The PDK used here is IHP SG13G2 with a modified .lib file: the timing, capacitance and power values were changed, while the .lef, .gds and wire RC files are unchanged. All results below are for the modified .lib, and differ from what the original PDK gives.

$ cat src/rtl/program_sequencer.sv
// program_sequencer: feeds a stored program of 9-bit words to the simple processor
// over DIN/Run, one instruction at a time, with a watchdog on the Done handshake.
module program_sequencer #(
  parameter int AW             = 4,
  parameter int TIMEOUT_CYCLES = 8
) (
  input  logic          Clock,
  input  logic          Resetn,
  input  logic          start,
  input  logic [AW:0]   prog_len,
  input  logic          prog_we,
  input  logic [AW-1:0] prog_addr,
  input  logic [8:0]    prog_wdata,
  input  logic          Done,
  output logic [8:0]    DIN,
  output logic          Run,
  output logic          busy,
  output logic          finished,
  output logic          timeout_err,
  output logic [AW-1:0] pc,
  output logic [7:0]    instr_count
);
  localparam int              DEPTH   = 1 << AW;
  localparam int              WDW     = $clog2(TIMEOUT_CYCLES);
  localparam logic [WDW-1:0]  WD_LAST = WDW'(TIMEOUT_CYCLES - 1);
  localparam logic [2:0]      OP_MVI  = 3'b001;
  localparam logic [AW-1:0]   ADDR0   = '0;

  typedef enum logic [1:0] {S_IDLE, S_ISSUE, S_WAIT, S_END} state_t;

  logic [8:0]     r_mem [DEPTH];
  state_t         r_state;
  logic [8:0]     r_din;
  logic           r_run;
  logic           r_busy;
  logic           r_finished;
  logic           r_terr;
  logic [AW-1:0]  r_pc;
  logic [7:0]     r_count;
  logic [AW:0]    r_len;
  logic           r_mvi;
  logic [WDW-1:0] r_wdog;

  logic [AW-1:0]  w_pc_plus1;
  logic [AW:0]    w_next_pc;
  logic [8:0]     w_next_word;
  logic [8:0]     w_imm;
  logic           w_cur_is_mvi;
  logic           w_prog_done;
  logic [7:0]     w_count_inc;

  assign w_pc_plus1   = r_pc + 1'b1;
  // One extra bit so the end-of-program compare sees pc+2 past the last address.
  assign w_next_pc    = {1'b0, r_pc} + (r_mvi ? (AW+1)'(2) : (AW+1)'(1));
  assign w_next_word  = r_mem[w_next_pc[AW-1:0]];
  assign w_imm        = r_mem[w_pc_plus1];
  assign w_cur_is_mvi = (r_mem[r_pc][8:6] == OP_MVI);
  assign w_prog_done  = (w_next_pc >= r_len);
  assign w_count_inc  = (r_count == 8'hFF) ? r_count : r_count + 8'd1;

  // Program memory is not reset so a loaded program survives Resetn.
  always_ff @(posedge Clock) begin
    if (prog_we && !r_busy) begin
      r_mem[prog_addr] <= prog_wdata;
    end
  end

  always_ff @(posedge Clock or negedge Resetn) begin
    if (!Resetn) begin
      r_state    <= S_IDLE;
      r_din      <= '0;
      r_run      <= 1'b0;
      r_busy     <= 1'b0;
      r_finished <= 1'b0;
      r_terr     <= 1'b0;
      r_pc       <= '0;
      r_count    <= '0;
      r_len      <= '0;
      r_mvi      <= 1'b0;
      r_wdog     <= '0;
    end else begin
      r_run      <= 1'b0;
      r_finished <= 1'b0;
      case (r_state)
        S_IDLE: begin
          if (start) begin
            if (prog_len != '0) begin
              r_len   <= prog_len;
              r_pc    <= '0;
              r_count <= '0;
              r_terr  <= 1'b0;
              r_busy  <= 1'b1;
              r_din   <= r_mem[ADDR0];
              r_run   <= 1'b1;
              r_state <= S_ISSUE;
            end else begin
              r_finished <= 1'b1;
            end
          end
        end
        S_ISSUE: begin
          // mvi keeps its immediate on DIN for the whole wait.
          r_mvi   <= w_cur_is_mvi;
          r_din   <= w_cur_is_mvi ? w_imm : 9'd0;
          r_wdog  <= '0;
          r_state <= S_WAIT;
        end
        S_WAIT: begin
          if (Done) begin
            r_pc    <= w_next_pc[AW-1:0];
            r_count <= w_count_inc;
            if (w_prog_done) begin
              r_busy     <= 1'b0;
              r_finished <= 1'b1;
              r_din      <= '0;
              r_state    <= S_END;
            end else begin
              r_din   <= w_next_word;
              r_run   <= 1'b1;
              r_state <= S_ISSUE;
            end
          end else if (r_wdog == WD_LAST) begin
            r_terr  <= 1'b1;
            r_busy  <= 1'b0;
            r_din   <= '0;
            r_state <= S_IDLE;
          end else begin
            r_wdog <= r_wdog + 1'b1;
          end
        end
        S_END: begin
          r_state <= S_IDLE;
        end
        default: begin
          r_state <= S_IDLE;
        end
      endcase
    end
  end

  assign DIN         = r_din;
  assign Run         = r_run;
  assign busy        = r_busy;
  assign finished    = r_finished;
  assign timeout_err = r_terr;
  assign pc          = r_pc;
  assign instr_count = r_count;

endmodule

$ cat config.mk
export PLATFORM = ihp-sg13g2
export DESIGN_NAME = program_sequencer
export DESIGN_NICKNAME = d
export VERILOG_FILES = /design/src/rtl/program_sequencer.sv
export SDC_FILE = /design/constraint.sdc
export NUM_CORES = 1
export LEC_CHECK = 0
export ABC_CLOCK_PERIOD_IN_PS = 1550
export BUFFER_PORTS_ARGS = -buffer_cell sg13g2_buf_1
export CAP_MARGIN = 20
export CORE_ASPECT_RATIO = 0.6
export CORE_MARGIN = 24
export CORE_UTILIZATION = 35
export DETAILED_ROUTE_END_ITERATION = 8
export LIB_FILES = /design/modified/sg13g2_stdcell_typ_1p20V_25C.lib
export PLACE_DENSITY = 0.62
export SKIP_LAST_GASP = 1
export SLEW_MARGIN = 15
export SYNTH_ARGS = -nofsm -noshare
export SYNTH_HDL_FRONTEND = slang
export SYNTH_SLANG_ARGS = --single-unit
export TNS_END_PERCENT = 10
$ cat constraint.sdc
create_clock -name Clock -period 1.55 [get_ports Clock]
set_clock_uncertainty 0.2 [all_clocks]
set_input_delay 0.0775 -clock Clock [delete_from_list [all_inputs] [get_ports Clock]]
set_output_delay 0.0775 -clock Clock [all_outputs]
set_load 0.01 [all_outputs]
$ cat ihp-sg13g2_excerpts/config.mk
# Some lines of ihp-sg13g2/config.mk
# A value set with ?= is a default, which the design's own settings replace.
export DONT_USE_CELLS += \
sg13g2_lgcp_1 \
sg13g2_sighold \
sg13g2_slgcp_1 \
sg13g2_dfrbp_2
export IO_PLACER_V ?= Metal2
export IO_PLACER_H ?= Metal3
export CORE_MARGIN ?= 17.5
export PLACE_DENSITY ?= 0.65
export MIN_ROUTING_LAYER    ?= Metal2
export MAX_ROUTING_LAYER    ?= Metal5
$ cat ihp-sg13g2_excerpts/tech.lef
# Some lines of ihp-sg13g2/lef/sg13g2_tech.lef
LAYER Metal2
  TYPE ROUTING ;
  DIRECTION VERTICAL ;
  PITCH 0.48 ;
  WIDTH 0.20 ;
END Metal2
LAYER Metal3
  TYPE ROUTING ;
  DIRECTION HORIZONTAL ;
  PITCH 0.42 ;
  WIDTH 0.20 ;
END Metal3
LAYER Metal4
  TYPE ROUTING ;
  DIRECTION VERTICAL ;
  PITCH 0.48 ;
  WIDTH 0.20 ;
END Metal4
LAYER Metal5
  TYPE ROUTING ;
  DIRECTION HORIZONTAL ;
  PITCH 0.42 ;
  WIDTH 0.20 ;
END Metal5
# Some lines of ihp-sg13g2/lef/sg13g2_stdcell.lef
SITE CoreSite
  CLASS CORE ;
  SIZE 0.48 BY 3.78 ;
END CoreSite
$ cat ihp-sg13g2_excerpts/setRC.tcl
# Some lines of ihp-sg13g2/setRC.tcl
# kohm/um and pF/um, for estimates until the routed wires are extracted.
set_layer_rc -layer Metal2 -resistance 2.53519E-03 -capacitance 1.69121E-04
set_layer_rc -layer Metal3 -resistance 1.54329E-03 -capacitance 1.82832E-04
set_layer_rc -layer Metal4 -resistance 6.31424E-04 -capacitance 1.66454E-04
set_layer_rc -layer Metal5 -resistance 6.84051E-04 -capacitance 8.57431E-05
set_wire_rc -signal -resistance 2.07259E-03 -capacitance 1.73072E-04
set_wire_rc -clock -resistance 2.48603E-03 -capacitance 1.44812E-04
$ cat ihp-sg13g2_excerpts/modified/cells.lib
/* modified .lib: these are not the original PDK's values */
/* An excerpt, not the whole library; the values are the modified ones that the flow read. Cells:
   for some kinds of gate, the type with the most total area after synthesis of the first run. Some
   cells of the worst setup path after layout of the first run are included. Some of that path's
   arcs have their delay table, with only the index points near the path's slews and loads. Of an
   arc's conditions, only those that set its delay on the path are kept. Further tables are
   examples, with their first few index points only. Everything else is left out. */
/* /design/modified/sg13g2_stdcell_typ_1p20V_25C.lib (modified) */
library (sg13g2_stdcell_typ_1p20V_25C) {
  delay_model : table_lookup;
  capacitive_load_unit (1,pf);
  leakage_power_unit : "1pW";
  time_unit : "1ns";
  voltage_unit : "1V";
  nom_voltage : 1.2;
  power_lut_template (POWER_7x7ds1) {
    variable_1 : input_transition_time;
    variable_2 : total_output_net_capacitance;
  }
  lu_table_template (TIMING_DELAY_7x7ds1) {
    variable_1 : input_net_transition;
    variable_2 : total_output_net_capacitance;
  }
  power_lut_template (passive_POWER_7x1ds1) {
    variable_1 : input_transition_time;
  }
  cell (sg13g2_a21oi_1) {
    area : 9.072;
    cell_leakage_power : 137.372;
    pin (Y) {
      direction : "output";
      function : "!((A1*A2)+B1)";
      timing () {
        related_pin : "A1";
        timing_sense : negative_unate;
        timing_type : combinational;
        cell_rise (TIMING_DELAY_7x7ds1) {
          index_1 ("0.0186, 0.0966");
          index_2 ("0.001, 0.0234, 0.039");
          values ( \
            "0.0450338, 0.171555, 0.257987", \
            "0.0697419, 0.202716, 0.289554" \
          );
        }
      }
    }
    pin (A1) {
      direction : "input";
      capacitance : 0.00259197;
    }
    pin (A2) {
      direction : "input";
      capacitance : 0.00262256;
    }
    pin (B1) {
      direction : "input";
      capacitance : 0.00247533;
    }
  }
  cell (sg13g2_and2_1) {
    area : 9.072;
    cell_leakage_power : 122.473;
    pin (X) {
      direction : "output";
      function : "(A*B)";
      timing () {
        related_pin : "A";
        timing_sense : positive_unate;
        timing_type : combinational;
        cell_rise (TIMING_DELAY_7x7ds1) {
          index_1 ("0.0186, 0.0966");
          index_2 ("0.001, 0.0234, 0.039");
          values ( \
            "0.0550269, 0.112118, 0.148392", \
            "0.0817444, 0.139643, 0.175854" \
          );
        }
      }
    }
    pin (A) {
      direction : "input";
      capacitance : 0.0020849;
    }
    pin (B) {
      direction : "input";
      capacitance : 0.00207962;
    }
  }
  cell (sg13g2_buf_1) {
    area : 7.2576;
    cell_leakage_power : 123.555;
    pin (X) {
      direction : "output";
      function : "A";
      timing () {
        related_pin : "A";
        timing_sense : positive_unate;
        timing_type : combinational;
        cell_rise (TIMING_DELAY_7x7ds1) {
          index_1 ("0.0186, 0.0966");
          index_2 ("0.001, 0.0234");
          values ( \
            "0.0417488, 0.0968646", \
            "0.0696984, 0.125352" \
          );
        }
      }
    }
    pin (A) {
      direction : "input";
      capacitance : 0.00215022;
    }
  }
  cell (sg13g2_dfrbpq_1) {
    area : 48.9888;
    cell_leakage_power : 433.939;
    pin (Q) {
      direction : "output";
      function : "IQ";
      timing () {
        related_pin : "CLK";
        timing_sense : non_unate;
        timing_type : rising_edge;
        cell_rise (TIMING_DELAY_7x7ds1) {
          index_1 ("0.0186, 0.0966, 0.174");
          index_2 ("0.001, 0.0234, 0.039");
          values ( \
            "0.0937872, 0.132934, 0.158923", \
            "0.11633, 0.155821, 0.18188", \
            "0.131731, 0.17115, 0.197203" \
          );
        }
      }
    }
    pin (CLK) {
      direction : "input";
      capacitance : 0.00240962;
      internal_power () {
        rise_power (passive_POWER_7x1ds1) {
          index_1 ("0.0186, 0.0966, 0.174");
          values ( \
            "0.0110468, 0.0106605, 0.0106869" \
          );
        }
      }
    }
    pin (D) {
      direction : "input";
      capacitance : 0.00123507;
    }
    pin (RESET_B) {
      direction : "input";
      capacitance : 0.00442539;
    }
    ff (IQ,IQN) {
      clear : "RESET_B'";
      clocked_on : "CLK";
      next_state : "D";
    }
  }
  cell (sg13g2_inv_1) {
    area : 5.4432;
    cell_leakage_power : 67.4134;
    pin (Y) {
      direction : "output";
      function : "!(A)";
      timing () {
        related_pin : "A";
        timing_sense : negative_unate;
        timing_type : combinational;
        cell_rise (TIMING_DELAY_7x7ds1) {
          index_1 ("0.0186, 0.0966");
          index_2 ("0.001, 0.0234, 0.039");
          values ( \
            "0.0222099, 0.0916887, 0.138388", \
            "0.0430201, 0.137569, 0.186129" \
          );
        }
      }
    }
    pin (A) {
      direction : "input";
      capacitance : 0.00321154;
    }
  }
  cell (sg13g2_mux2_1) {
    area : 18.144;
    cell_leakage_power : 157.657;
    pin (X) {
      direction : "output";
      function : "(!S*A0)+(S*A1)";
      timing () {
        related_pin : "S";
        timing_sense : negative_unate;
        timing_type : combinational;
        when : "(A0 * !A1)";
        cell_fall (TIMING_DELAY_7x7ds1) {
          index_1 ("0.0186, 0.0966, 0.174");
          index_2 ("0.001, 0.0234");
          values ( \
            "0.102569, 0.151466", \
            "0.127274, 0.176118", \
            "0.143017, 0.191773" \
          );
        }
      }
      internal_power () {
        related_pin : "S";
        rise_power (POWER_7x7ds1) {
          index_1 ("0.0186, 0.0966");
          index_2 ("0.001, 0.0234, 0.039");
          values ( \
            "0.00726142, 0.0075659, 0.0075879", \
            "0.00718834, 0.00747738, 0.0075241" \
          );
        }
      }
    }
    pin (A0) {
      direction : "input";
      capacitance : 0.00250249;
    }
    pin (A1) {
      direction : "input";
      capacitance : 0.00259615;
    }
    pin (S) {
      direction : "input";
      capacitance : 0.00454528;
    }
  }
  cell (sg13g2_nand2_1) {
    area : 7.2576;
    cell_leakage_power : 64.184;
    pin (Y) {
      direction : "output";
      function : "!(A*B)";
      timing () {
        related_pin : "B";
        timing_sense : negative_unate;
        timing_type : combinational;
        cell_fall (TIMING_DELAY_7x7ds1) {
          index_1 ("0.0186, 0.0966, 0.174, 0.3294");
          index_2 ("0.001, 0.0234, 0.039");
          values ( \
            "0.0315548, 0.115358, 0.172673", \
            "0.053725, 0.148554, 0.206575", \
            "0.0665741, 0.176723, 0.237602", \
            "0.0830998, 0.222827, 0.291325" \
          );
        }
      }
    }
    pin (A) {
      direction : "input";
      capacitance : 0.0032611;
    }
    pin (B) {
      direction : "input";
      capacitance : 0.00336528;
    }
  }
  cell (sg13g2_nor2b_1) {
    area : 9.072;
    cell_leakage_power : 83.3651;
    pin (Y) {
      direction : "output";
      function : "!(A+!B_N)";
    }
    pin (A) {
      direction : "input";
      capacitance : 0.00228031;
    }
    pin (B_N) {
      direction : "input";
      capacitance : 0.00176743;
    }
  }
  cell (sg13g2_nor4_2) {
    area : 21.7728;
    pin (Y) {
      direction : "output";
      function : "!(A+B+C+D)";
      timing () {
        related_pin : "D";
        timing_sense : negative_unate;
        timing_type : combinational;
        cell_rise (TIMING_DELAY_7x7ds1) {
          index_1 ("0.0186, 0.0966, 0.174");
          index_2 ("0.001, 0.0468");
          values ( \
            "0.0622659, 0.339914", \
            "0.0865372, 0.365531", \
            "0.10441, 0.392836" \
          );
        }
      }
    }
    pin (A) {
      direction : "input";
      capacitance : 0.00449193;
    }
    pin (B) {
      direction : "input";
      capacitance : 0.00445938;
    }
    pin (C) {
      direction : "input";
      capacitance : 0.00442421;
    }
    pin (D) {
      direction : "input";
      capacitance : 0.0043165;
    }
  }
  cell (sg13g2_o21ai_1) {
    area : 9.072;
    cell_leakage_power : 165.898;
    pin (Y) {
      direction : "output";
      function : "!((A1+A2)*B1)";
      timing () {
        related_pin : "A1";
        timing_sense : negative_unate;
        timing_type : combinational;
        cell_rise (TIMING_DELAY_7x7ds1) {
          index_1 ("0.0186, 0.0966");
          index_2 ("0.001, 0.0234, 0.039");
          values ( \
            "0.0421101, 0.140885, 0.20852", \
            "0.0600694, 0.1613, 0.229113" \
          );
        }
      }
      internal_power () {
        related_pin : "B1";
        rise_power (POWER_7x7ds1) {
          index_1 ("0.0186, 0.0966");
          index_2 ("0.001, 0.0234");
          values ( \
            "0.00136365, 0.00177718", \
            "0.00124016, 0.00158713" \
          );
        }
      }
    }
    pin (A1) {
      direction : "input";
      capacitance : 0.00279839;
    }
    pin (A2) {
      direction : "input";
      capacitance : 0.0027727;
    }
    pin (B1) {
      direction : "input";
      capacitance : 0.00266399;
    }
  }
  cell (sg13g2_or2_1) {
    area : 9.072;
    cell_leakage_power : 132.129;
    pin (X) {
      direction : "output";
      function : "(A+B)";
      timing () {
        related_pin : "A";
        timing_sense : positive_unate;
        timing_type : combinational;
        cell_rise (TIMING_DELAY_7x7ds1) {
          index_1 ("0.0186, 0.0966");
          index_2 ("0.001, 0.0234, 0.039");
          values ( \
            "0.0563667, 0.122341, 0.165774", \
            "0.0935304, 0.160028, 0.203514" \
          );
        }
      }
    }
    pin (A) {
      direction : "input";
      capacitance : 0.00241938;
    }
    pin (B) {
      direction : "input";
      capacitance : 0.00225118;
    }
  }
  cell (sg13g2_tiehi) {
    area : 7.2576;
    cell_leakage_power : 65.034;
    pin (L_HI) {
      direction : "output";
      function : "1";
    }
  }
  cell (sg13g2_xnor2_1) {
    area : 14.5152;
    cell_leakage_power : 169.447;
    pin (Y) {
      direction : "output";
      function : "!(A^B)";
      timing () {
        related_pin : "A";
        timing_sense : non_unate;
        timing_type : combinational;
        cell_rise (TIMING_DELAY_7x7ds1) {
          index_1 ("0.0186, 0.0966, 0.174");
          index_2 ("0.001, 0.0234, 0.039");
          values ( \
            "0.0543961, 0.186415, 0.276347", \
            "0.0819378, 0.218583, 0.308879", \
            "0.0990472, 0.246367, 0.337443" \
          );
        }
      }
    }
    pin (A) {
      direction : "input";
      capacitance : 0.00612775;
    }
    pin (B) {
      direction : "input";
      capacitance : 0.00554626;
    }
  }
}
Results with the modified .lib:
# Yosys cells after proc, flatten, opt, wreduce, memory -nomap -nowiden
# Memory sizes are Yosys's and may differ from the RTL's.
# Cells that the tools add are included.
# word_totals
reg_bits	36
ram_bits	144
in_bits	23
out_inout_bits	25
elab_cells	96
mem_count	1
# classes
add_sub_neg	4
n_lt_le_gt_ge	1
eq_ne	15
n_mux	49
reduce_logical	15
# mem_list
name	words	word_bits	read_ports	rd_ports_with_merged_regs	wr	line	source
r_mem	16	9	4	0	1	31	logic [8:0] r_mem [DEPTH];
# op_table
cell	n
$mux W9	6
$mux W8	4
$pmux W9 S3	1
$mux W1	19
$pmux W8 S2	1
$reduce_and A5 Y1	3
$ne A2 B2 Y1 const B	7
$mux W2	6
$mux W4	3
$reduce_and A3 Y1	3
$add A8 B1 Y8 const B	1
$eq A8 B8 Y1 const B	1
$pmux W1 S2	4
$pmux W2 S4	1
$pmux W4 S2	1
$reduce_and A4 Y1	2
$mux W3	2
$ne A3 B3 Y1 const B	2
$pmux W3 S2	1
$add A4 B2 Y5	1
$ge A5 B5 Y1	1
$reduce_bool A5 Y1	1
$add A4 B1 Y4 const B	1
$eq A2 B2 Y1 const B	2
other kinds (9)	10

# Logic depth before layout (Yosys ltp)
# Gate-level depths: netlist of the first run.
# depth
ltp_word	6
depth_mapped	12
mapped_depth_nobuf	9

# Worst setup path after synthesis of the first run
# OpenSTA, ideal clock, no wires.
# synth_timing
path_kind	flip-flop to flip-flop
startpoint	reg r_pc[1] (netlist: pc[1])
endpoint	reg r_din[4] (netlist: DIN[4])
setup_time_ps	71
arrival_time_ps	1098
required_time_ps	1279
path_slack_ps	181
stages_incl_launch_ff	10
n_path_buf	5
period_less_slack_ps	1369
cell_sequence	dfrbpq_1 -> buf_8 -> buf_2 -> buf_2 -> buf_2 -> buf_2 -> mux4_1 -> mux4_1 -> a221oi_1 -> o21ai_1
# synth_between
elab_chain_cells	5
word_cells_on_any_way	9
cone_classes	add/sub (2); order compare (1); eq/ne (1); mux (4); memory (1)
# synth_rtl
element	line	source
start, declared	38	logic [AW-1:0] r_pc;
start signal, assigned	110	r_pc <= w_next_pc[AW-1:0];
$add A4 B2 Y5	54	assign w_next_pc = {1'b0, r_pc} + (r_mvi ? (AW+1)'(2) : (AW+1)'(1));
$mem_v2 Z16 W9 / $ge A5 B5 Y1 (equally long branches)	--	
$mux W9	112	if (w_prog_done) begin
$mux W9	109	if (Done) begin
$pmux W9 S3 *	84	case (r_state)
end signal, assigned	93	r_din <= r_mem[ADDR0];
end signal, assigned	104	r_din <= w_cur_is_mvi ? w_imm : 9'd0;
end signal, assigned	118	r_din <= w_next_word;
end, declared	33	logic [8:0] r_din;
# Every way passes the cells marked *; elsewhere a longest branch is shown, timed or not.
# A chain may end at the register's enable or synchronous reset.

# Final worst setup path of the first run
# layout_timing
startpoint	in prog_we
endpoint	mem r_mem[1][8]
# layout_between
elab_chain_cells	3
# layout_rtl
element	line	source
start, declared	11	input logic prog_we,
$logic_and A1 B1 Y1	63	if (prog_we && !r_busy) begin
$mux W1	63	
$mux W1 (not written as such)	64	r_mem[prog_addr] <= prog_wdata;
end, declared	31	
# Every way passes these cells.

# Cells and area after synthesis of the first run, for the excerpt's cell types
# synth_cells_by_type
cell_type	n	total_area_um2
dfrbpq_1	180	8818.0
mux2_1	165	2993.8
o21ai_1	132	1197.5
buf_1	86	624.2
a21oi_1	67	607.8
nand2_1	78	566.1
nor2b_1	32	290.3
and2_1	31	281.2
inv_1	46	250.4
xnor2_1	5	72.6
or2_1	5	45.4
tiehi	1	7.3
other types (23)	322	4504.9
all cells	1150	20259.3

# Worst setup path after layout of the first run, arc by arc
# Loads are pin plus wire capacitance. Wire resistance can move a delay away from a plain table lookup.
# layout_path_start
path_kind	input port to flip-flop
port_arrival_ns	0.0775
# layout_path_arcs
cell_type	pins	edge_in_out	input_wire_delay_ns	input_transition_ns	fanout	load_pF	cell_delay_ns
dlygate4sd3_1	A -> X	rise -> rise	0.0000	0.0001	1	0.0046	0.2922
buf_1	A -> X	rise -> rise	0.0000	0.0337	2	0.0111	0.0719
nor2b_1	B_N -> Y	rise -> rise	0.0002	0.0450	3	0.0148	0.1640
nand2_1	B -> Y	rise -> fall	0.0001	0.1429	4	0.0210	0.1542
nor4_2	D -> Y	fall -> rise	0.0002	0.1277	2	0.0113	0.1573
dlygate4sd3_1	A -> X	rise -> rise	0.0000	0.1607	2	0.0112	0.3747
buf_1	A -> X	rise -> rise	0.0000	0.0542	2	0.0118	0.0811
mux2_1	S -> X	rise -> fall	0.0001	0.0477	1	0.0035	0.1172
# layout_path_end
arrival_time_ns	1.4907
required_time_ns	1.5165
path_slack_ns	0.0258

Results with the modified .lib:
==> impl_summary.md, run 1 <==
Run status
The run finished, with violations left. The final reports fail on max-fanout violations.

Pwr
Of the total power, combinational logic draws 0.287. VDD sags by at most ~46 mV. The power per cell area is 874.2 mW/mm².

Of the total power, registers draw 0.465. The proportion of total power due to net switching is 0.2938. Of the total power, the clock network draws 0.248. Cell internal power was estimated by the tool at roughly 16 mW. For this design the total switching power over the nets is 6.452 mW. In this run the static leakage power is between 2000 and 2500 nW.

Timing
The relative slew slack is 0.8699. Setup violations remaining at the end of the flow were counted as 0. The final worst-path cycle share is 0.9834. The total negative setup slack is 0 ns. The number of pins exceeding their max-slew limit in the final report is 0. Static timing analysis puts the maximum clock frequency at roughly 660 MHz. The number of max-fanout violations in the final report was 1. The slew at the pin closest to its max-slew limit is roughly 0.33 ns.

The count of final hold-check violations came to 0. Hold timing on the final database bottoms out at a slack of between 0.0015 and 0.002 ns. Setup repair after global routing could not meet its margin everywhere.

The routed design could run at a clock period as short as between 1.5 and 2 ns.

Clocking
The root buffer cell chosen for the clock tree is sg13g2_buf_16. Counting every sink on the clock net gives 180. The number of buffers created by CTS is 49. The buffer depth of the longest clock path is 3. Clock-pin slew was measured on the worst setup and hold paths at 0.02 ns.

The clock latency at the later pin of the worst-skew pair is 0.24 ns. The H-tree generated during clock tree synthesis spans 5 levels. TritonCTS built the clock tree.

Placement
The final weighted congestion in routability-driven placement is around 0.53. The number of buffers inserted by port buffering is 47. Summing all placed instances gives a cell area of between 0.02 and 0.025 mm². The final HPWL from detailed placement is between 30 and 40 mm.

Worst hold path
The worst min-delay path category is reg2reg.

Finish
Summing all flip-flop and latch instances after layout gives 0.008818 mm². The share of final-layout standard cells stronger than drive strength 1 is 0.08489. The finished cells cover 0.02512 mm². After the last flow step, the layout net total stands at 1509. The area growth from synthesis to layout is 23.97%. 0 antenna diodes ended up in the layout.

Counting the fill cells in the layout gives 3337. Summing all multi-input logic gate instances after layout gives between 0.01 and 0.015 mm².

Logic synthesis
The count of synthesis-stage warnings from yosys is 1. A synthesized cell averages roughly 18 µm². The cell area that synthesis handed to floorplanning was 0.02026 mm².

In the post-synthesis netlist, the cell with the most instances is sg13g2_dfrbpq_1. The number of different library cells used by synthesis comes to 35. The sequential cell area fraction in the yosys report is 0.4353.

The proportion of netlist area held by the largest area contributor is 0.4353. The synthesized instance count is about 1200. Ranked by total cell area, the synthesized netlist is headed by sg13g2_dfrbpq_1 44%, sg13g2_mux2_1 15%, sg13g2_mux4_1 7.3%.

The primary flip-flop cell chosen by synthesis mapping is sg13g2_dfrbpq_1. After synthesis the netlist holds a flip-flop and latch count of 180. Ranked by instance count, the synthesized netlist is headed by 180 x sg13g2_dfrbpq_1, 165 x sg13g2_mux2_1, 132 x sg13g2_o21ai_1.

The dominant cell type by area after synthesis is sg13g2_dfrbpq_1.

Drt
After detailed routing, the total wire length is around 50 mm. The starting DRC count in detailed routing is about 530. Once detail routing completed, the nets flagged for antenna violations numbered 0. The first TritonRoute pass finished after 4 iterations. Wire segments on Metal3 add up to around 27 mm in the final route. In the detailed route, the total length drawn on Metal4 is between 1.5 and 2 mm.

For this run, design rule violations remaining after detail routing come to 0. The average detailed-routed wire length per instance is 33.69 µm. The total routed wire length on the Metal2 layer is approximately 21 mm.

The highest layer used for signal routing is Metal5. After detailed routing, the number of vias per cell comes to ~6.4. The final route contains just under 10000 vias.

GRT
The first-pass GRT wire length is approximately 74 mm. Entering global routing, the biggest net connects 17 pins. The number of global-route vias before repair is between 9000 and 10000. The total congestion overflow after global routing is 0. The global-route total usage across every layer is 0.07818. The initial antenna violation count is 0.

Worst setup path
The maximum fanout encountered on the critical timing path is 4. The worst path required time is around 1.5 ns. By startpoint and endpoint, the worst setup path is classified as in2reg. STA puts the critical path data arrival time at roughly 1.5 ns. The worst setup path is captured at a register.

The worst setup path is launched from an input pin.

Flow run
Max-cap violations in this run came to 0.

Floorplan
The number of top-level pins is between 40 and 50. Measured along the x axis, the die boundary spans between 300 and 400 µm. The row count is 48. The initial utilization of the core area, before any placement, comes to 0.3596. The area enclosed by the die boundary is 0.08405 mm². The number of tap cells added at floorplan is 0. The floorplan step set the die height to approximately 230 µm. The core area is approximately 0.056 mm².
==> placed cells by master (no fill, tap or decap), drive strengths merged, types with 28 or more instances in the layout <==
master,synthesis,routed
tiehi,1,144
o21ai,132,132
a22oi,55,55
and2,31,31
dfrbpq,180,180
nand2,78,78
mux2,165,165
a221oi,35,35
a21oi,68,68
buf,123,297
nand2b,28,28
mux4,39,39
nor2b,32,32
dlygate4sd3,0,29
inv,48,48
nor2,33,33
==> through the flow <==
step,utilization,instances,total power [mW],setup WS (ns)
2_1_floorplan,-,1293,13.94,0.1811
3_5_place_dp,0.3950,1402,16.24,-0.02218
5_1_grt,0.4458,1496,22.95,-0.09195
4_1_cts,0.4449,1492,21.81,-0.003426
3_3_place_gp,0.3950,1402,16.13,-0.01813
6_report,0.4458,1496,21.96,0.02576
==> state kept, by name, summed over array words and instances (netlist names) <==
register / cells
DIN: 9
Run: 1
busy: 1
finished: 1
instr_count: 8
pc: 4
r_len: 5
r_mem: 144
r_mvi: 1
r_state: 2
r_wdog: 3
timeout_err: 1
==> critical path, cell delays in order <==
cell and delay [ns]:
sg13g2_dlygate4sd3_1 0.29, sg13g2_buf_1 0.07, sg13g2_nor2b_1 0.16, sg13g2_nand2_1 0.15, sg13g2_nor4_2 0.16, sg13g2_dlygate4sd3_1 0.37
sg13g2_buf_1 0.08, sg13g2_mux2_1 0.12
==> layer usage <==
layer / vias up / track usage
Metal2: 4426 / 0.1535
Metal5: - / 0
Metal4: 26 / 0.0007580
Metal1: 4874 / -
Metal3: 292 / 0.1572
==> cell type report <==
cell class	instances	area share
flip-flops and latches	180	0.3511
tie cells	144	0.04161
multi-input cells	798	0.4056
inverters	48	0.01055
clock buffers	61	0.09282
repair buffers	265	0.09838
==> final timing paths <==
kind,start,slack [ns],endpoint,depth (start not counted)
worst max-delay path,prog_we,0.03,r_mem[1][8]$_DFFE_PP_,8
worst min-delay path,r_mem[12][3]$_DFFE_PP_,0.002,r_mem[12][3]$_DFFE_PP_,2
worst max register to register,pc[0]$_DFFE_PN0P_,0.03,DIN[4]$_DFFE_PN0P_,10
worst min register to register,r_mem[12][3]$_DFFE_PP_,0.002,r_mem[12][3]$_DFFE_PP_,2
max in group asynchronous,Resetn,0.66,DIN[1]$_DFFE_PN0P_,4
min in group asynchronous,Resetn,0.14,pc[3]$_DFFE_PN0P_,2
==> cell families (layout without fill, tap and decap cells) <==
group	count (synthesis)	after routing	synth area share
xor+xnor	8	8	0.005732
mux	204	204	0.2211
simple gates	277	277	0.1185
compound gates	309	309	0.1564
other cells	1	144	0.0003582
buf+inv	171	374	0.06269
flops	180	180	0.4353
==> what timing repair did <==
item                                    in CTS  in global routing
endpoints found under the hold margin      160                  0
setup buffers                                0                  4
pin swaps                                    0                  2
resized for setup                            1                  3
endpoints found under the setup margin       4                 19
hold buffers                                29                  0
cloned                                       0                  0
==> power groups by stage <==
stage | Sequential [mW] | Clock [mW] | Combinational [mW]
floorplan | 9.58 | 0 | 4.36
global placement | 10.2 | 0 | 5.94
detailed placement | 10.2 | 0 | 6.02
CTS | 10.2 | 5.49 | 6.12
global route | 10.4 | 5.71 | 6.85
finish | 10.2 | 5.44 | 6.30
Power figures use the tool's default switching activity.
==> run 2, diff against run 1 <==
Settings changed: ABC_AREA set to 1.
Results with the modified .lib:
==> impl_summary.md, run 2 <==
Timing
Setup repair after global routing could not meet its margin everywhere. The worst-case setup margin in the final layout is -0.001722 ns (-0.02748 ns). The relative slew slack is 0.8509 (-0.01900).

The number of pins exceeding their max-slew limit in the final report is 0 (unchanged). The number of max-fanout violations in the final report is 1 (unchanged). The final critical-path required period is 1.552 ns (+0.02748 ns). The number of failing setup endpoints in the final timing report was 1 (+1). The achievable frequency came to 644.4 MHz (-1.8%). The count of final hold-check violations is 4 (+4). The slew at the pin closest to its max-slew limit is 0.3738 ns (+0.04765 ns). The final worst-path cycle share came to 1.001 (+0.01773). The hold slack is -0.002121 ns (-0.004013 ns).

Finish
Leaving out fill and tap cells, the most frequent cells in the layout are 396 x sg13g2_o21ai_1, 255 x sg13g2_nand2_1, 185 x sg13g2_buf_1. The share of final-layout standard cells stronger than drive strength 1 was 0.1205 (+0.03558). The total number of nets in the final design was 1889 (+25%). The number of antenna repair diodes is 0 (unchanged).

From synthesis to final layout, the design area changed by 31.25%. More flip-flops sit in one register than any other, and that register is r_mem. The library cell used most frequently in the layout, excluding fill and tap cells, is sg13g2_o21ai_1.

The post-route core utilization is 0.4735 (+0.02771). The number of flip-flops in the largest register came to 144 (unchanged).

Logic synthesis
The most used flip-flop cell after synthesis is sg13g2_dfrbpq_1. The mean instance size in the synthesized netlist is 13.76 µm² (-22%). The sequential cell area fraction in the yosys report was 0.4521 (+0.01686).

The count of cell types in the netlist is 31 (-11%). The synthesized instance count was 1418 (+23%). Sorting the synthesized cells by area gives the leading types as sg13g2_dfrbpq_1 45%, sg13g2_o21ai_1 18%, sg13g2_nand2_1 9.5%. The synthesized cell area is 0.01950 mm² (-3.7%).

Summed over all instances, the cell type with the most area after synthesis is sg13g2_dfrbpq_1. The synthesized flop and latch total is 180 (unchanged). Yosys instantiated no cell more often than sg13g2_o21ai_1. The count of synthesis-stage warnings from yosys is 1 (unchanged). The proportion of netlist area held by the largest area contributor is 0.4521 (+0.01686). Sorting the synthesized cells by how often they occur yields 396 x sg13g2_o21ai_1, 256 x sg13g2_nand2_1, 180 x sg13g2_dfrbpq_1.

Floorplan
The core area is 0.05407 mm² (-4.1%). The number of top-level pins was 48 (unchanged). The chip height was 230.9 µm (-1.5%). The number of tap cells added at floorplan came to 0 (unchanged). The row count is 47 (-2.1%).

The initial cell density of the core is 0.3608 (+0.001186). The x dimension of the die is 352.8 µm (-1.6%). The area enclosed by the die boundary is 0.08144 mm² (-3.1%).

Worst hold path
In this run the worst hold path is classified as reg2reg.

Worst setup path
The endpoint type of the worst setup path is a register. The worst path required time is 1.51 ns (about the same). The worst setup path is launched from an input pin. The maximum fanout encountered on the critical timing path was 8 (+4). The data arrival time of the worst path came to 1.51 ns (+0.02 ns). The startpoint-to-endpoint class of the critical path is in2reg.

Clocking
The root buffer cell is sg13g2_buf_16. The clock input transition at the sequential cells of the worst setup and hold paths is 0.02 ns (about the same). The number of H-tree levels is 5 (unchanged).

The TritonCTS clock tree is built. The number of buffers created by CTS is 49 (unchanged). The buffer depth of the longest clock path is 3 (unchanged). The number of sinks driven by the clock tree is 180 (unchanged). The clock latency at the later pin of the worst-skew pair is 0.25 ns (about the same).

Pwr
The leakage power figure is 2157 nW (-6.6%). The total power is 22.53 mW (+2.6%). The power per cell area came to 880.3 mW/mm² (+0.69%). The largest vdd supply drop is 16.06 mV (-65%).

Drt
The first-pass iteration count of the detailed router is 4 (unchanged). The starting DRC count in detailed routing was 606 (+15%). The routed length on Metal3 was 29.18 mm (+7.3%). The count of unresolved DRC violations after routing is 0 (unchanged). The average detailed-routed wire length per instance is 28.33 µm (-16%). The total Metal4 wirelength after detailed routing came to 1.622 mm (+4.1%).

The highest layer touched by signal routing is Metal5. The detailed-route vias per instance is 5.787 (-10%). The total routed wire length on the Metal2 layer came to 21.98 mm (+2.3%). The total wire length after detailed routing is 53.14 mm (+5.4%). The detailed-route via count is 10860 (+13%). The post-route antenna net violation count is 0 (unchanged).

Run status
The final reports fail on negative hold slack, max-fanout violations, negative setup slack. The flow ran to the end, but the final reports show violations.

Placement
The number of buffers inserted by port buffering is 47 (unchanged). The pre-CTS setup slack is 0.04250 ns (+0.06468 ns). The final HPWL from detailed placement came to 41.56 mm (+6.1%). The final weighted congestion in routability-driven placement is 0.5513 (+4.7%).

GRT
The global-route total usage across every layer came to 0.08507 (+0.006889). The first-pass GRT wire length came to 79.62 mm (+7.2%). The maximum number of pins on one net before global-route repair was 17 (unchanged).

The total congestion overflow after global routing was 0 (unchanged). The number of global-route vias before repair is 11180 (+13%). The initial antenna violation count is 0 (unchanged).

Flow run
The total of max-cap violations is 0 (unchanged).
run 2: metrics by stage:
stage                     cells  area [µm²]  setup TNS (ns)
after floorplan            1561       20540               0
after global placement     1706       21470               0
after detailed placement   1706       21470               0
after CTS                  1872       25520               0
after global routing       1876       25600         -0.5861
final                      1876       25600       -0.001722
run 2: area by class of cell:
cell class              count  area [µm²]
fillers                  3220       28470
flip-flops and latches    180        8818
inverters                 179        1002
tie cells                 144        1045
repair buffers            354        3915
multi-input cells         958        8488
clock buffers              61        2332
run 2: repair_timing:
action                                  CTS  global route
gates resized for setup                   0            15
hold endpoints to repair                156             0
endpoints found under the setup margin    0            13
hold buffers                            105             0
setup buffers                             0             4
run 2: worst paths after layout:
kind / end / from / slack (ns) / cells past startpoint
max: r_mem[10][0]$_DFFE_PP_ / prog_we / -0.002 / 10
min: r_mem[13][1]$_DFFE_PP_ / r_mem[13][1]$_DFFE_PP_ / -0.002 / 2
max reg2reg: r_mem[15][5]$_DFFE_PP_ / busy$_DFFE_PN0P_ / 0.02 / 7
min reg2reg: r_mem[13][1]$_DFFE_PP_ / r_mem[13][1]$_DFFE_PP_ / -0.002 / 2
max in group asynchronous: r_len[1]$_DFFE_PN0P_ / Resetn / 0.63 / 4
min in group asynchronous: r_state[1]$_DFFE_PN0P_ / Resetn / 0.14 / 2
run 2: cell families (layout without fill, tap and decap cells):
kind of cell,Yosys count,after routing,share of synthesized area
other cells,1,144,0.0003721
mux,2,2,0.001861
buf+inv,279,594,0.1135
flops,180,180,0.4521
xor+xnor,5,5,0.003721
compound gates,489,489,0.2349
simple gates,462,462,0.1935
run 2: critical path: stages:
cell and delay (ns):
sg13g2_dlygate4sd3_1 0.31, sg13g2_buf_1 0.09, sg13g2_inv_1 0.04, sg13g2_nor3_1 0.08, sg13g2_buf_1 0.16, sg13g2_nand3_1 0.18
sg13g2_buf_1 0.19, sg13g2_nand2_1 0.06, sg13g2_o21ai_1 0.03, sg13g2_dlygate4sd3_1 0.31
run 2: routing by layer:
metal	up-vias	GRT usage
Metal4	21	0.0007186
Metal3	305	0.1737
Metal1	5538	-
Metal5	-	0.001515
Metal2	4992	0.1621
run 2: where the power goes:
group          internal (mW)  switching, mW
Combinational           2.77           4.12
Clock                   3.74           1.74
Sequential              8.93           1.24
==> run 3, diff against run 2 <==
==> constraint.sdc (replaced) <==
create_clock -name Clock -period 1.55 [get_ports Clock]
set_clock_uncertainty 0.2 [all_clocks]
set_input_delay 0.31 -clock Clock [delete_from_list [all_inputs] [get_ports Clock]]
set_output_delay 0.31 -clock Clock [all_outputs]
set_load 0.01 [all_outputs]
Results with the modified .lib:
==> impl_summary.md, run 3 (synthesized netlist as in run 2, its figures left out) <==
Run status
The flow ran to the end, but the final reports show violations. The final reports fail on negative hold slack, max-fanout violations.

Floorplan
The number of top-level pins was 48 (unchanged). The initial cell density of the core is 0.3608 (unchanged). The x dimension of the die is 352.8 µm (unchanged).

The core area is 0.05407 mm² (unchanged). The area enclosed by the die boundary is 0.08144 mm² (unchanged). The number of tap cells added at floorplan is 0 (unchanged).

The chip height came to 230.9 µm (unchanged). The row count came to 47 (unchanged).

Clocking
The root buffer cell chosen for the clock tree is sg13g2_buf_16. The clock input transition at the sequential cells of the worst setup and hold paths is 0.02 ns (about the same). The buffer depth of the longest clock path came to 3 (unchanged).

The TritonCTS clock tree is built. The clock latency at the later pin of the worst-skew pair is 0.25 ns (about the same). The number of H-tree levels is 5 (unchanged).

The number of sinks driven by the clock tree is 180 (unchanged). The number of buffers created by CTS is 49 (unchanged).

Worst hold path
The instance count along the most critical hold path came to 2 (unchanged). The startpoint identified for the worst hold timing path is r_mem[12][8]$_DFFE_PP_. The worst hold endpoint is r_mem[12][8]$_DFFE_PP_.

The worst hold path belongs to the class reg2reg.

GRT
The total congestion overflow after global routing is 0 (unchanged). The global-route total usage across every layer is 0.08354 (-0.001533). The maximum number of pins on one net before global-route repair is 17 (unchanged).

The initial antenna violation count is 0 (unchanged). The first-pass GRT wire length is 78.32 mm (-1.6%). The number of global-route vias before repair is 10920 (-2.4%).

Timing
The final critical-path required period was 1.517 ns (-0.03506 ns). The number of max-fanout violations in the final report is 1 (unchanged). The hold slack is -0.003825 ns (-0.001704 ns). The number of pins exceeding their max-slew limit in the final report is 0 (unchanged). The final worst-path cycle share is 0.9785 (-0.02262).

The relative slew slack is 0.9053 (+0.05440). The achievable frequency is 659.3 MHz (+2.3%). The total negative setup slack came to 0 ns (+0.001722 ns).

The count of final hold-check violations is 2 (-2). The number of failing setup endpoints in the final timing report is 0 (-1). Setup repair after global routing could not meet its margin everywhere. The slew at the pin closest to its max-slew limit came to 0.2374 ns (-0.1364 ns).

Drt
The routed length on Metal3 was 28.51 mm (-2.3%). The total routed wire length on the Metal2 layer came to 22.04 mm (+0.29%). The detailed-route vias per instance is 5.829 (+0.73%). The total Metal4 wirelength after detailed routing is 1.883 mm (+16%). The total wire length after detailed routing was 52.66 mm (-0.91%). The first-pass iteration count of the detailed router is 5 (+1). The post-route antenna net violation count is 0 (unchanged).

The average detailed-routed wire length per instance came to 28.26 µm (-0.22%). The count of unresolved DRC violations after routing is 0 (unchanged). The starting DRC count in detailed routing is 769 (+27%).

The detailed-route via count came to 10860 (+0.037%).

Worst setup path
In this run the critical register-to-register path is captured at DIN[7]$_DFFE_PN0P_. The startpoint identified for the worst register-to-register timing path is pc[0]$_DFFE_PN0P_. The worst path required time is 1.52 ns (about the same).

The data arrival time of the worst path is 1.49 ns (-0.02 ns). The number of cells traversed by the worst register-to-register path came to 13 (+6). The worst setup path is of the in2reg kind.

The worst setup path is launched from an input pin. The maximum fanout encountered on the critical timing path came to 8 (unchanged). The endpoint type of the worst setup path is a register. The worst setup slack for register-to-register paths came to 0.05 ns (+0.03 ns).

Finish
The total number of nets in the final design is 1876 (-0.69%). The share of final-layout standard cells stronger than drive strength 1 is 0.1245 (+0.004061). In the layout the commonest cells are 396 x sg13g2_o21ai_1, 254 x sg13g2_nand2_1, 190 x sg13g2_buf_1. The number of antenna repair diodes is 0 (unchanged). Compared with the post-synthesis result, the final layout area differs by 30.28%. Ranked by flip-flop count, first place goes to r_mem. The number of flip-flops in the largest register is 144 (unchanged). The final cell area excluding filler cells is 0.02541 mm² (-0.74%). The most common library cell in the layout ignoring fill and taps is sg13g2_o21ai_1.

Placement
The final weighted congestion in routability-driven placement is 0.5037 (-8.6%). The instance area at placement came to 0.02148 mm² (about the same). The final HPWL from detailed placement is 40.60 mm (-2.3%). The number of buffers inserted by port buffering is 47 (unchanged).

Pwr
The largest vdd supply drop came to 15.64 mV (-2.6%). The power per cell area is 883.1 mW/mm² (+0.32%). The leakage power figure came to 2160 nW (+0.16%).

Flow run
The total of max-cap violations came to 0 (unchanged).
## run 3: cell count changes in the layout (fill, tap and decap cells not counted), moves of 2 or more
cell | previous run | this run
sg13g2_inv_2 | 12 | 14
sg13g2_dfrbpq_2 | 0 | 2
sg13g2_buf_1 | 185 | 190
sg13g2_buf_4 | 11 | 17
sg13g2_inv_1 | 166 | 164
sg13g2_dfrbpq_1 | 180 | 178
sg13g2_dlygate4sd3_1 | 105 | 86
sg13g2_buf_8 | 15 | 17
sg13g2_buf_2 | 50 | 43
## run 3: critical path: stages
cell and delay (ns):
sg13g2_dlygate4sd3_1 0.30, sg13g2_buf_1 0.07, sg13g2_nor3_2 0.09, sg13g2_nand3_1 0.11, sg13g2_nand2_1 0.06, sg13g2_nand2_2 0.06, sg13g2_nand3_1 0.13, sg13g2_buf_4 0.13
sg13g2_a21oi_1 0.04, sg13g2_o21ai_1 0.04, sg13g2_inv_1 0.04, sg13g2_o21ai_1 0.03, sg13g2_nand2_1 0.05, sg13g2_inv_1 0.03
## run 3: metal layers
layer,vias up,global-route usage,share of wire
Metal3,355,0.1682,0.54
Metal5,-,0.0006733,0.0042
Metal4,12,0.0007699,0.036
Metal1,5506,-,-
Metal2,4987,0.1630,0.42
## run 3: layout make-up
class / instances / area, µm²
tie: 144 / 1045
sequential: 180 / 8822
inverter: 179 / 1005
clock buffer: 61 / 2332
fill: 3268 / 28650
timing repair buffer: 341 / 3712
multi-input combinational: 958 / 8495
## run 3: where the power goes
group	switching [mW]	internal, mW
logic	4.04	2.76
clock network	1.75	3.74
registers	1.22	8.93
total	7.02	15.4
## run 3: worst max-delay path by stage
stage | from | endpoint | slack [ns]
2_1_floorplan | pc[0]$_DFFE_PN0P_ | DIN[8]$_DFFE_PN0P_ | 0.21
3_3_place_gp | pc[0]$_DFFE_PN0P_ | DIN[7]$_DFFE_PN0P_ | 0.05
3_5_place_dp | pc[0]$_DFFE_PN0P_ | DIN[2]$_DFFE_PN0P_ | 0.03
4_1_cts | r_mvi$_DFFE_PN0P_ | DIN[2]$_DFFE_PN0P_ | 0.03
5_1_grt | pc[0]$_DFFE_PN0P_ | DIN[0]$_DFFE_PN0P_ | -0.07
6_report | prog_len[2] | DIN[5]$_DFFE_PN0P_ | 0.03
## run 3: timing repair
action,CTS,global route
endpoints found under the hold margin,83,1
hold buffers,85,1
setup buffers,0,13
endpoints found under the setup margin,0,49
gates resized for setup,0,24
## run 3: per-stage QoR
step | worst slack, ns | utilization | hold WS (ns) | power [mW] | cells
detailed placement | 0.02715 | 0.3974 | -0.02493 | 15.91 | 1704
CTS | 0.02991 | 0.4662 | 0.0003453 | 22.16 | 1850
finish | 0.03334 | 0.4700 | -0.003825 | 22.44 | 1863
global route | -0.06766 | 0.4700 | 0.008404 | 23.55 | 1863
global placement | 0.05225 | 0.3974 | -0.02785 | 15.75 | 1704
floorplan | 0.2078 | - | -0.03563 | 13.69 | 1561
